--- config.mk ---
export PLATFORM = ihp-sg13g2
export DESIGN_NAME = ras_ctrl
export DESIGN_NICKNAME = d
export VERILOG_FILES = /design/src/rtl/ras_ctrl.sv
export SDC_FILE = /design/constraint.sdc
export NUM_CORES = 1
export LEC_CHECK = 0
export BUFFER_PORTS_ARGS = -buffer_cell sg13g2_buf_2
export CORE_MARGIN = 22
export CORE_UTILIZATION = 30
export CTS_BUF_LIST = sg13g2_buf_16
export DETAILED_ROUTE_END_ITERATION = 16
export PLACE_DENSITY = 0.65
export SETUP_SLACK_MARGIN = 0.2
export SLEW_MARGIN = 10
export SYNTH_ARGS = -nofsm -noshare
export SYNTH_HDL_FRONTEND = slang
export SYNTH_SLANG_ARGS = --single-unit
--- constraint.sdc ---
create_clock -name clk -period 2.4 [get_ports clk]
set_clock_uncertainty 0.15 [all_clocks]
set_input_delay 0.24 -clock clk [delete_from_list [all_inputs] [get_ports clk]]
set_output_delay 0.24 -clock clk [all_outputs]
set_load 0.02 [all_outputs]
--- src/rtl/ras_ctrl.sv ---
// Fetch-side RAS controller: decodes calls/returns/branches into RAS strobes,
// tracks unresolved branches and re-times the RAS read into a return prediction.
module ras_ctrl #(
    parameter int WIDTH        = 32,
    parameter int MAX_BRANCHES = 16,
    parameter int CNT_W        = 5
) (
    input  logic             clk,
    input  logic             reset,
    input  logic             in_valid,
    output logic             in_ready,
    input  logic [31:0]      in_instr,
    input  logic [WIDTH-1:0] in_pc,
    input  logic             resolve_valid,
    input  logic             resolve_mispredict,
    output logic             ras_push,
    output logic             ras_pop,
    output logic             ras_branch,
    output logic             ras_close_valid,
    output logic             ras_close_invalid,
    output logic [WIDTH-1:0] ras_din,
    input  logic [WIDTH-1:0] ras_dout,
    input  logic             ras_empty,
    output logic             pred_valid,
    output logic [WIDTH-1:0] pred_target,
    output logic [WIDTH-1:0] pred_pc,
    output logic             pred_miss,
    output logic [CNT_W-1:0] outstanding,
    output logic             err
);

    localparam logic [6:0]       OP_COND = 7'b1100011;
    localparam logic [6:0]       OP_JAL  = 7'b1101111;
    localparam logic [6:0]       OP_JALR = 7'b1100111;
    localparam logic [CNT_W-1:0] FULL    = CNT_W'(MAX_BRANCHES + 1);

    logic [6:0]       opcode;
    logic [4:0]       rd;
    logic [4:0]       rs1;
    logic             rd_link;
    logic             rs1_link;
    logic             dec_push;
    logic             dec_pop;
    logic             dec_branch;
    logic             flush;
    logic             fire;
    logic             close_ok;
    logic             err_set;
    logic             p1;
    logic [CNT_W-1:0] cnt_next;
    logic             unused_instr;

    assign opcode       = in_instr[6:0];
    assign rd           = in_instr[11:7];
    assign rs1          = in_instr[19:15];
    assign unused_instr = ^{in_instr[31:20], in_instr[14:12]};
    assign rd_link      = (rd == 5'd1) || (rd == 5'd5);
    assign rs1_link     = (rs1 == 5'd1) || (rs1 == 5'd5);

    always_comb begin
        dec_push   = 1'b0;
        dec_pop    = 1'b0;
        dec_branch = 1'b0;
        case (opcode)
            OP_JAL:  dec_push = rd_link;
            OP_JALR: begin
                if (rd_link && !rs1_link) begin
                    dec_push = 1'b1;
                end else if (!rd_link && rs1_link) begin
                    dec_pop = 1'b1;
                end else if (rd_link && rs1_link) begin
                    dec_push = 1'b1;
                    dec_pop  = (rd != rs1);
                end
            end
            OP_COND: dec_branch = 1'b1;
            default: ;
        endcase
    end

    assign flush    = resolve_valid && resolve_mispredict;
    assign in_ready = !flush && !(dec_branch && (outstanding == FULL));
    assign fire     = in_valid && in_ready;
    assign close_ok = resolve_valid && !resolve_mispredict && (outstanding != '0);
    assign err_set  = resolve_valid && !resolve_mispredict && (outstanding == '0);

    // Strobes are forced low while reset is held, independent of the inputs.
    assign ras_push          = fire && dec_push && !reset;
    assign ras_pop           = fire && dec_pop && !reset;
    assign ras_branch        = fire && dec_branch && !reset;
    assign ras_close_valid   = close_ok && !reset;
    assign ras_close_invalid = flush && !reset;
    assign ras_din           = in_pc + WIDTH'(4);

    always_comb begin
        cnt_next = outstanding;
        if (flush) begin
            cnt_next = '0;
        end else if ((fire && dec_branch) && !close_ok) begin
            cnt_next = outstanding + CNT_W'(1);
        end else if (close_ok && !(fire && dec_branch)) begin
            cnt_next = outstanding - CNT_W'(1);
        end
    end

    always_ff @(posedge clk or posedge reset) begin
        if (reset) begin
            outstanding <= '0;
            err         <= 1'b0;
            p1          <= 1'b0;
            pred_pc     <= '0;
            pred_miss   <= 1'b0;
        end else begin
            outstanding <= cnt_next;
            if (err_set) begin
                err <= 1'b1;
            end
            p1 <= fire && dec_pop;
            if (fire && dec_pop) begin
                pred_pc   <= in_pc;
                pred_miss <= ras_empty;
            end
        end
    end

    // RAS read is registered inside the RAS, so its dout lines up with p1.
    assign pred_valid  = p1 && !flush;
    assign pred_target = ras_dout;

endmodule

==> flow_summary_export.csv, run 1 <==
group,metric,value,unit
outcome,status,"finished clean",
grt,grt_pass1_vias,2298,
clock_network,cts_root_buffer,"buf_16",
final_layout,multiInputGateArea,0.00204,mm²
grt,grt_pass1_wl,16.6,mm
critical_path,crit_slowest_cell,"nor4_2",
placed_design,dp_cells,357,
synthesis,synth_ff_type,"dfrbpq_1",
grt,metal4_usage,0.0859,%
floorplanning,num_rows,31,
power,powerDensity,346,mW/mm²
grt,grt_max_degree,9,
detailed_routing,ant_nets,0,
floorplanning,die_w,164,µm
detailed_routing,drt-total-wl,11.5,mm
clock_network,cts_max_level,3,
critical_path,cp.required,2.01,ns
synthesis,syn_inst,249,
critical_path,reg2reg_slack,0.87,ns
sta,finalHoldViolations,0,
sta,rsz0062_at_grt,"false",
critical_path,worstPathBufferInverterCount,3,
critical_path,cp-start-kind,"input pin",
job,maxCapViolCount,0,
synthesis,avgSynthCellArea,17.4,µm²
synthesis,synth_warnings,1,
final_layout,fill_cells,867,
detailed_routing,avgRoutedWirePerCell,31.5,µm
power,cell_internal_pwr,1.61,mW
clock_network,cts_tree,"built",
clock_network,postCtsSetupBuffers,0,
final_layout,nets,470,
grt,overflow,0,
floorplanning,ios,212,
detailed_routing,drtIter0Drc,109,
grt,grt_util_metal2,13.7,%
critical_path,setup.worst_path.start,"in_pc[3]",
power,leakagePower,557,nW
final_layout,finalNonFillerCells,366,
critical_path,path_class,"input pin to output pin",
placed_design,port_buffers,132,
sta,drv_fanout,0,
clock_network,path_clk_slew,0.02,ns
sta,layout_min_cycle_time,1.98,ns
final_layout,final_common_cell,"buf_2",
detailed_routing,vias,2029,
clock_network,hold_buffers,0,
placed_design,hpwl,9.80,mm
clock_network,ctsResizeCount,0,
critical_path,crit_cells,8,
power,seqPwrFrac,48.7,%
synthesis,ys_types,24,
sta,slew_violations,0,
floorplanning,coreArea,0.0141,mm²
grt,grt_usage,5.80,%
floorplanning,start_util,30.9,%
final_layout,layout_common_cells,"buf_2 (133), dfrbpq_1 (40), mux2_1 (39)",
synthesis,synth-seq-cells,40,
detailed_routing,viasPerCell,5.54,
critical_path,crit_end,"ras_din[22]",
synthesis,syn_area,0.00434,mm²
critical_path,crit_chain,"buf_2 > and4_1 > nand3_1 > nor4_2 > buf_1 > nand2_1 > xnor2_1 > buf_2",
final_layout,register_area,0.00196,mm²
grt,metal3_usage,9.87,%
grt,grt_antenna_before_repair,0,
power,power.share.clock,38.2,%
power,swShare,19.2,%
critical_path,critPathTopFamily,"simple AND/OR/NAND/NOR gates",
sta,finalCritPeriodShare,82.5,%
critical_path,worstRegToRegCells,6,
final_layout,drive_gt1_share,39.3,%
detailed_routing,drc,0,
floorplanning,dieArea,0.0270,mm²
clock_network,cts_buffers,9,
critical_path,slowest_delay,0.39,ns
clock_network,clk_latency,0.16,ns
floorplanning,taps,0,
sta,tightest_slew,0.390,ns
sta,fin_tns_setup,0,ns
final_layout,syn_to_final_growth,32.8,%
sta,setup_viol,0,
grt,grt.busiest_layer,"Metal2",
critical_path,critPathCaptureType,"output pin",
min_path,hold_class,"input pin to flop",
critical_path,cp.arrival,1.59,ns
power,p_sw,0.382,mW
floorplanning,die_h,164,µm
power,irDropWorstVdd,0.00299,V
synthesis,synth-seq-area-share,45.1,%
clock_network,max-clock-path-buffers,2,
final_layout,n_antenna_cell,0,
power,power.share.combinational,13.1,%
sta,fmax,0.505,GHz
synthesis,synth_nets,351,
critical_path,crit_fanout,8,
placed_design,gp_congestion,0.576,
sta,relSlewSlack,84.4,%
critical_path,rr_endpoint,"outstanding[3]",
critical_path,timing.critical_path.mode_cell,"buf_2",
clock_network,clock-sinks,40,
detailed_routing,drt_first_pass_iters,4,
critical_path,r2r_start,"outstanding[0]",
-- how the worst min path moves through the flow --
stage                   from             end  slack, ns  cells after the start
5_1_grt        resolve_valid  outstanding[4]       0.10                      2
2_1_floorplan  resolve_valid  outstanding[4]       0.16                      1
4_1_cts        resolve_valid  outstanding[4]       0.08                      2
6_report       resolve_valid  outstanding[4]       0.09                      2
3_5_place_dp             err             err       0.15                      1
3_3_place_gp             err             err       0.15                      1
-- sequential cells by signal, indices dropped and copies added, names as in the netlist --
signal / count
pred_pc: 32
pred_miss: 1
p1: 1
outstanding: 5
err: 1
-- routing by layer --
layer,vias to the layer above,part of all wire [%],routed length (µm)
Metal3,14,48,5560
Metal5,-,0,0
Metal4,0,0.52,60
Metal2,934,51,5910
Metal1,1081,-,-
-- worst reg2reg max path, delay by kind of cell (launching register included) --
family,cells,stage delay (ns)
compound gates,1,0.26
flops,1,0.20
mux,2,0.26
buf+inv,1,0.13
simple gates,2,0.41
-- area by class of cell --
cell class,instances,area share (%)
multi-input combinational,161,35.4
timing repair buffer,147,22.7
clock buffer,9,7.08
sequential,40,34.0
inverter,9,0.849
-- cells by family after synthesis --
family	Yosys count	synth area share, %
AND/OR/NAND/NOR	86	19.1
buffers and inverters	48	7.81
flip-flops	40	45.1
multiplexers	39	16.3
XOR/XNOR	33	11.0
AO/OA/AOI/OAI	3	0.627
-- power groups by stage --
| stage | registers, mW | logic (mW) | clock network (mW) |
|---|---|---|---|
| after floorplan | 0.988 | 0.155 | 0 |
| after global placement | 0.975 | 0.261 | 0 |
| after detailed placement | 0.978 | 0.264 | 0 |
| after CTS | 0.971 | 0.265 | 0.776 |
| after global routing | 0.977 | 0.286 | 0.799 |
| final | 0.971 | 0.262 | 0.761 |
-- synthesized netlist by cell type (5+ instances only) --
library cell  instances  share of area, %
xor2_1                6               2.0
buf_1                35               5.9
nand3_1              15               3.1
inv_1                 9               1.1
xnor2_1              27               9.0
and3_1                5               1.5
nor4_1                5               1.3
nor2_1                7               1.2
dfrbpq_1             40                45
nand4_1               7               1.8
nand2_1              18               3.0
mux2_1               39                16
and2_1               11               2.3
-- metrics by stage --
step / utilization [%] / setup WS [ns] / power, mW / area, µm² / hold WS, ns
detailed placement: 38.1 / 0.404 / 1.24 / 5360 / 0.149
global placement: 38.1 / 0.431 / 1.24 / 5360 / 0.151
floorplan: - / 0.727 / 1.14 / 4340 / 0.161
CTS: 41.0 / 0.393 / 2.01 / 5770 / 0.0792
finish: 41.0 / 0.421 / 1.99 / 5770 / 0.0917
global route: 41.0 / 0.247 / 2.06 / 5770 / 0.100
Note: power is estimated with default switching activity, not from simulation.
==> run 2, diff against run 1 <==
--- a/config.mk
+++ b/config.mk
@@ -10,7 +10,7 @@
 export CORE_UTILIZATION = 30
 export CTS_BUF_LIST = sg13g2_buf_16
 export DETAILED_ROUTE_END_ITERATION = 16
-export PLACE_DENSITY = 0.65
+export PLACE_DENSITY = 0.68
 export SETUP_SLACK_MARGIN = 0.2
 export SLEW_MARGIN = 10
 export SYNTH_ARGS = -nofsm -noshare
==> constraint.sdc (replaced) <==
create_clock -name clk -period 1.8 [get_ports clk]
set_clock_uncertainty 0.15 [all_clocks]
set_input_delay 0.18 -clock clk [delete_from_list [all_inputs] [get_ports clk]]
set_output_delay 0.18 -clock clk [all_outputs]
set_load 0.02 [all_outputs]
==> flow_summary_export.csv, run 2 (same netlist as run 1, synthesis figures left out) <==
group,metric,value,unit
outcome,status,"finished clean",
grt,overflow,0,
sta,finalCritPeriodShare,86.5,%
clock_network,hold_buffers,0,
power,seqPwrFrac,48.3,%
final_layout,syn_to_final_growth,39.3,%
critical_path,cp.required,1.47,ns
clock_network,clock-sinks,40,
floorplanning,coreArea,0.0141,mm²
detailed_routing,drtIter0Drc,116,
detailed_routing,avgRoutedWirePerCell,30.9,µm
sta,tightest_slew,0.271,ns
detailed_routing,metal4_length,49,µm
sta,rsz0062_at_grt,"true",
critical_path,crit_fanout,7,
sta,fmax,0.642,GHz
floorplanning,num_rows,31,
final_layout,largest_reg_flops,32,
grt,grt_max_degree,9,
clock_network,cts_buffers,9,
detailed_routing,ant_nets,0,
critical_path,slowest_delay,0.24,ns
final_layout,final_common_cell,"buf_2",
sta,slew_violations,0,
detailed_routing,drt-total-wl,11.9,mm
placed_design,port_buffers,132,
power,power.share.combinational,14.0,%
placed_design,dp_cells,367,
sta,layout_min_cycle_time,1.56,ns
sta,drv_fanout,0,
detailed_routing,wl_metal2,6.21,mm
critical_path,crit_slowest_cell,"nor4_2",
power,p_sw,0.507,mW
grt,grt_antenna_before_repair,0,
sta,setup_viol,0,
sta,finalHoldViolations,0,
detailed_routing,dr.max_layer_used,"Metal4",
final_layout,drive_gt1_share,39.2,%
critical_path,cp-start-kind,"input pin",
clock_network,path_clk_slew,0.02,ns
power,leakagePower,544,nW
floorplanning,die_h,164,µm
critical_path,critPathCaptureType,"output pin",
grt,grt_pass1_vias,2323,
final_layout,largest_register,"pred_pc",
clock_network,cts_max_level,3,
placed_design,hpwl,10.1,mm
grt,grt_usage,5.87,%
critical_path,crit_chain,"buf_16 > and4_1 > nand3_1 > nor4_2 > buf_8 > buf_2 > buf_1 > xor2_1 > buf_2",
grt,grt_pass1_wl,16.9,mm
power,irDropWorstVdd,0.00512,V
min_path,hold_class,"input pin to flop",
power,swShare,19.0,%
floorplanning,ios,212,
clock_network,cts_tree,"built",
detailed_routing,drt_first_pass_iters,4,
job,maxCapViolCount,0,
clock_network,clk_latency,0.16,ns
detailed_routing,viasPerCell,5.45,
power,powerDensity,441,mW/mm²
floorplanning,die_w,164,µm
final_layout,finalNonFillerCells,385,
final_layout,top_regs,"pred_pc x32, outstanding x5",
critical_path,timing.critical_path.mode_cell,"buf_2",
detailed_routing,vias,2100,
floorplanning,dieArea,0.0270,mm²
sta,fin_tns_setup,0,ns
floorplanning,taps,0,
power,power.share.clock,37.6,%
final_layout,layout_common_cells,"buf_2 (132), dfrbpq_1 (40), mux2_1 (39)",
clock_network,max-clock-path-buffers,2,
clock_network,cts_root_buffer,"buf_16",
critical_path,cp.arrival,1.23,ns
detailed_routing,drc,0,
final_layout,nets,489,
power,cell_internal_pwr,2.16,mW
sta,relSlewSlack,89.2,%
floorplanning,start_util,30.9,%
placed_design,gp_congestion,0.599,
detailed_routing,metal3_length,5.64,mm
critical_path,path_class,"input pin to output pin",
final_layout,n_antenna_cell,0,
[run 2: cell types whose count changed in the layout (fill, tap and decap cells not counted), sizes merged]
cell,delta
buf,+19
[run 2: area by class of cell]
class                           count  area, µm²
Inverter                            9       49.0
Sequential cell                    40       1960
Fill cell                         856       8010
Timing Repair Buffer              166       1580
Clock buffer                        9        408
Multi-Input combinational cell    161       2050
[run 2: stage by stage]
stage | total power, mW | worst slack, ns | hold slack (ns) | cell area, µm² | util (%)
after detailed placement | 1.66 | 0.0930 | 0.152 | 5460 | 38.8
after floorplan | 1.52 | 0.247 | 0.101 | 4340 | -
final | 2.67 | 0.243 | 0.0302 | 6050 | 43.0
after global routing | 2.75 | 0.143 | 0.0232 | 6050 | 43.0
after global placement | 1.65 | 0.0952 | 0.150 | 5460 | 38.8
after CTS | 2.68 | 0.193 | 0.0180 | 5890 | 41.9
[run 2: timing repair]
item	in CTS	in global routing
setup endpoints to repair	9	28
setup buffers	4	5
pin swaps	6	7
gates resized for setup	1	12
[run 2: path summary, 6_finish.rpt]
kind,cells after the start,slack (ns),to,startpoint
max,9,0.24,ras_din[21],in_pc[14]
min,2,0.03,outstanding[4],resolve_valid
max reg2reg,5,0.39,outstanding[3],outstanding[2]
min reg2reg,1,0.16,err,err
max in group asynchronous,4,0.80,pred_pc[31],reset
min in group asynchronous,2,0.21,outstanding[4],reset
[run 2: critical path: cells and delay by family]
family	cells	cell delay, ns
AND/OR/NAND/NOR	3	0.51
buffers and inverters	5	0.44
XOR/XNOR	1	0.09
[run 2: layer usage]
metal,track usage (%),up-vias
Metal1,-,1127
Metal5,0,-
Metal2,13.8,955
Metal3,10.1,18
Metal4,0.0516,0
[run 2: power groups by stage]
stage | clock network (mW) | logic (mW) | registers, mW
3_3_place_gp | 0 | 0.356 | 1.30
2_1_floorplan | 0 | 0.207 | 1.32
6_report | 1.00 | 0.374 | 1.29
3_5_place_dp | 0 | 0.364 | 1.30
5_1_grt | 1.05 | 0.405 | 1.30
4_1_cts | 1.02 | 0.366 | 1.29
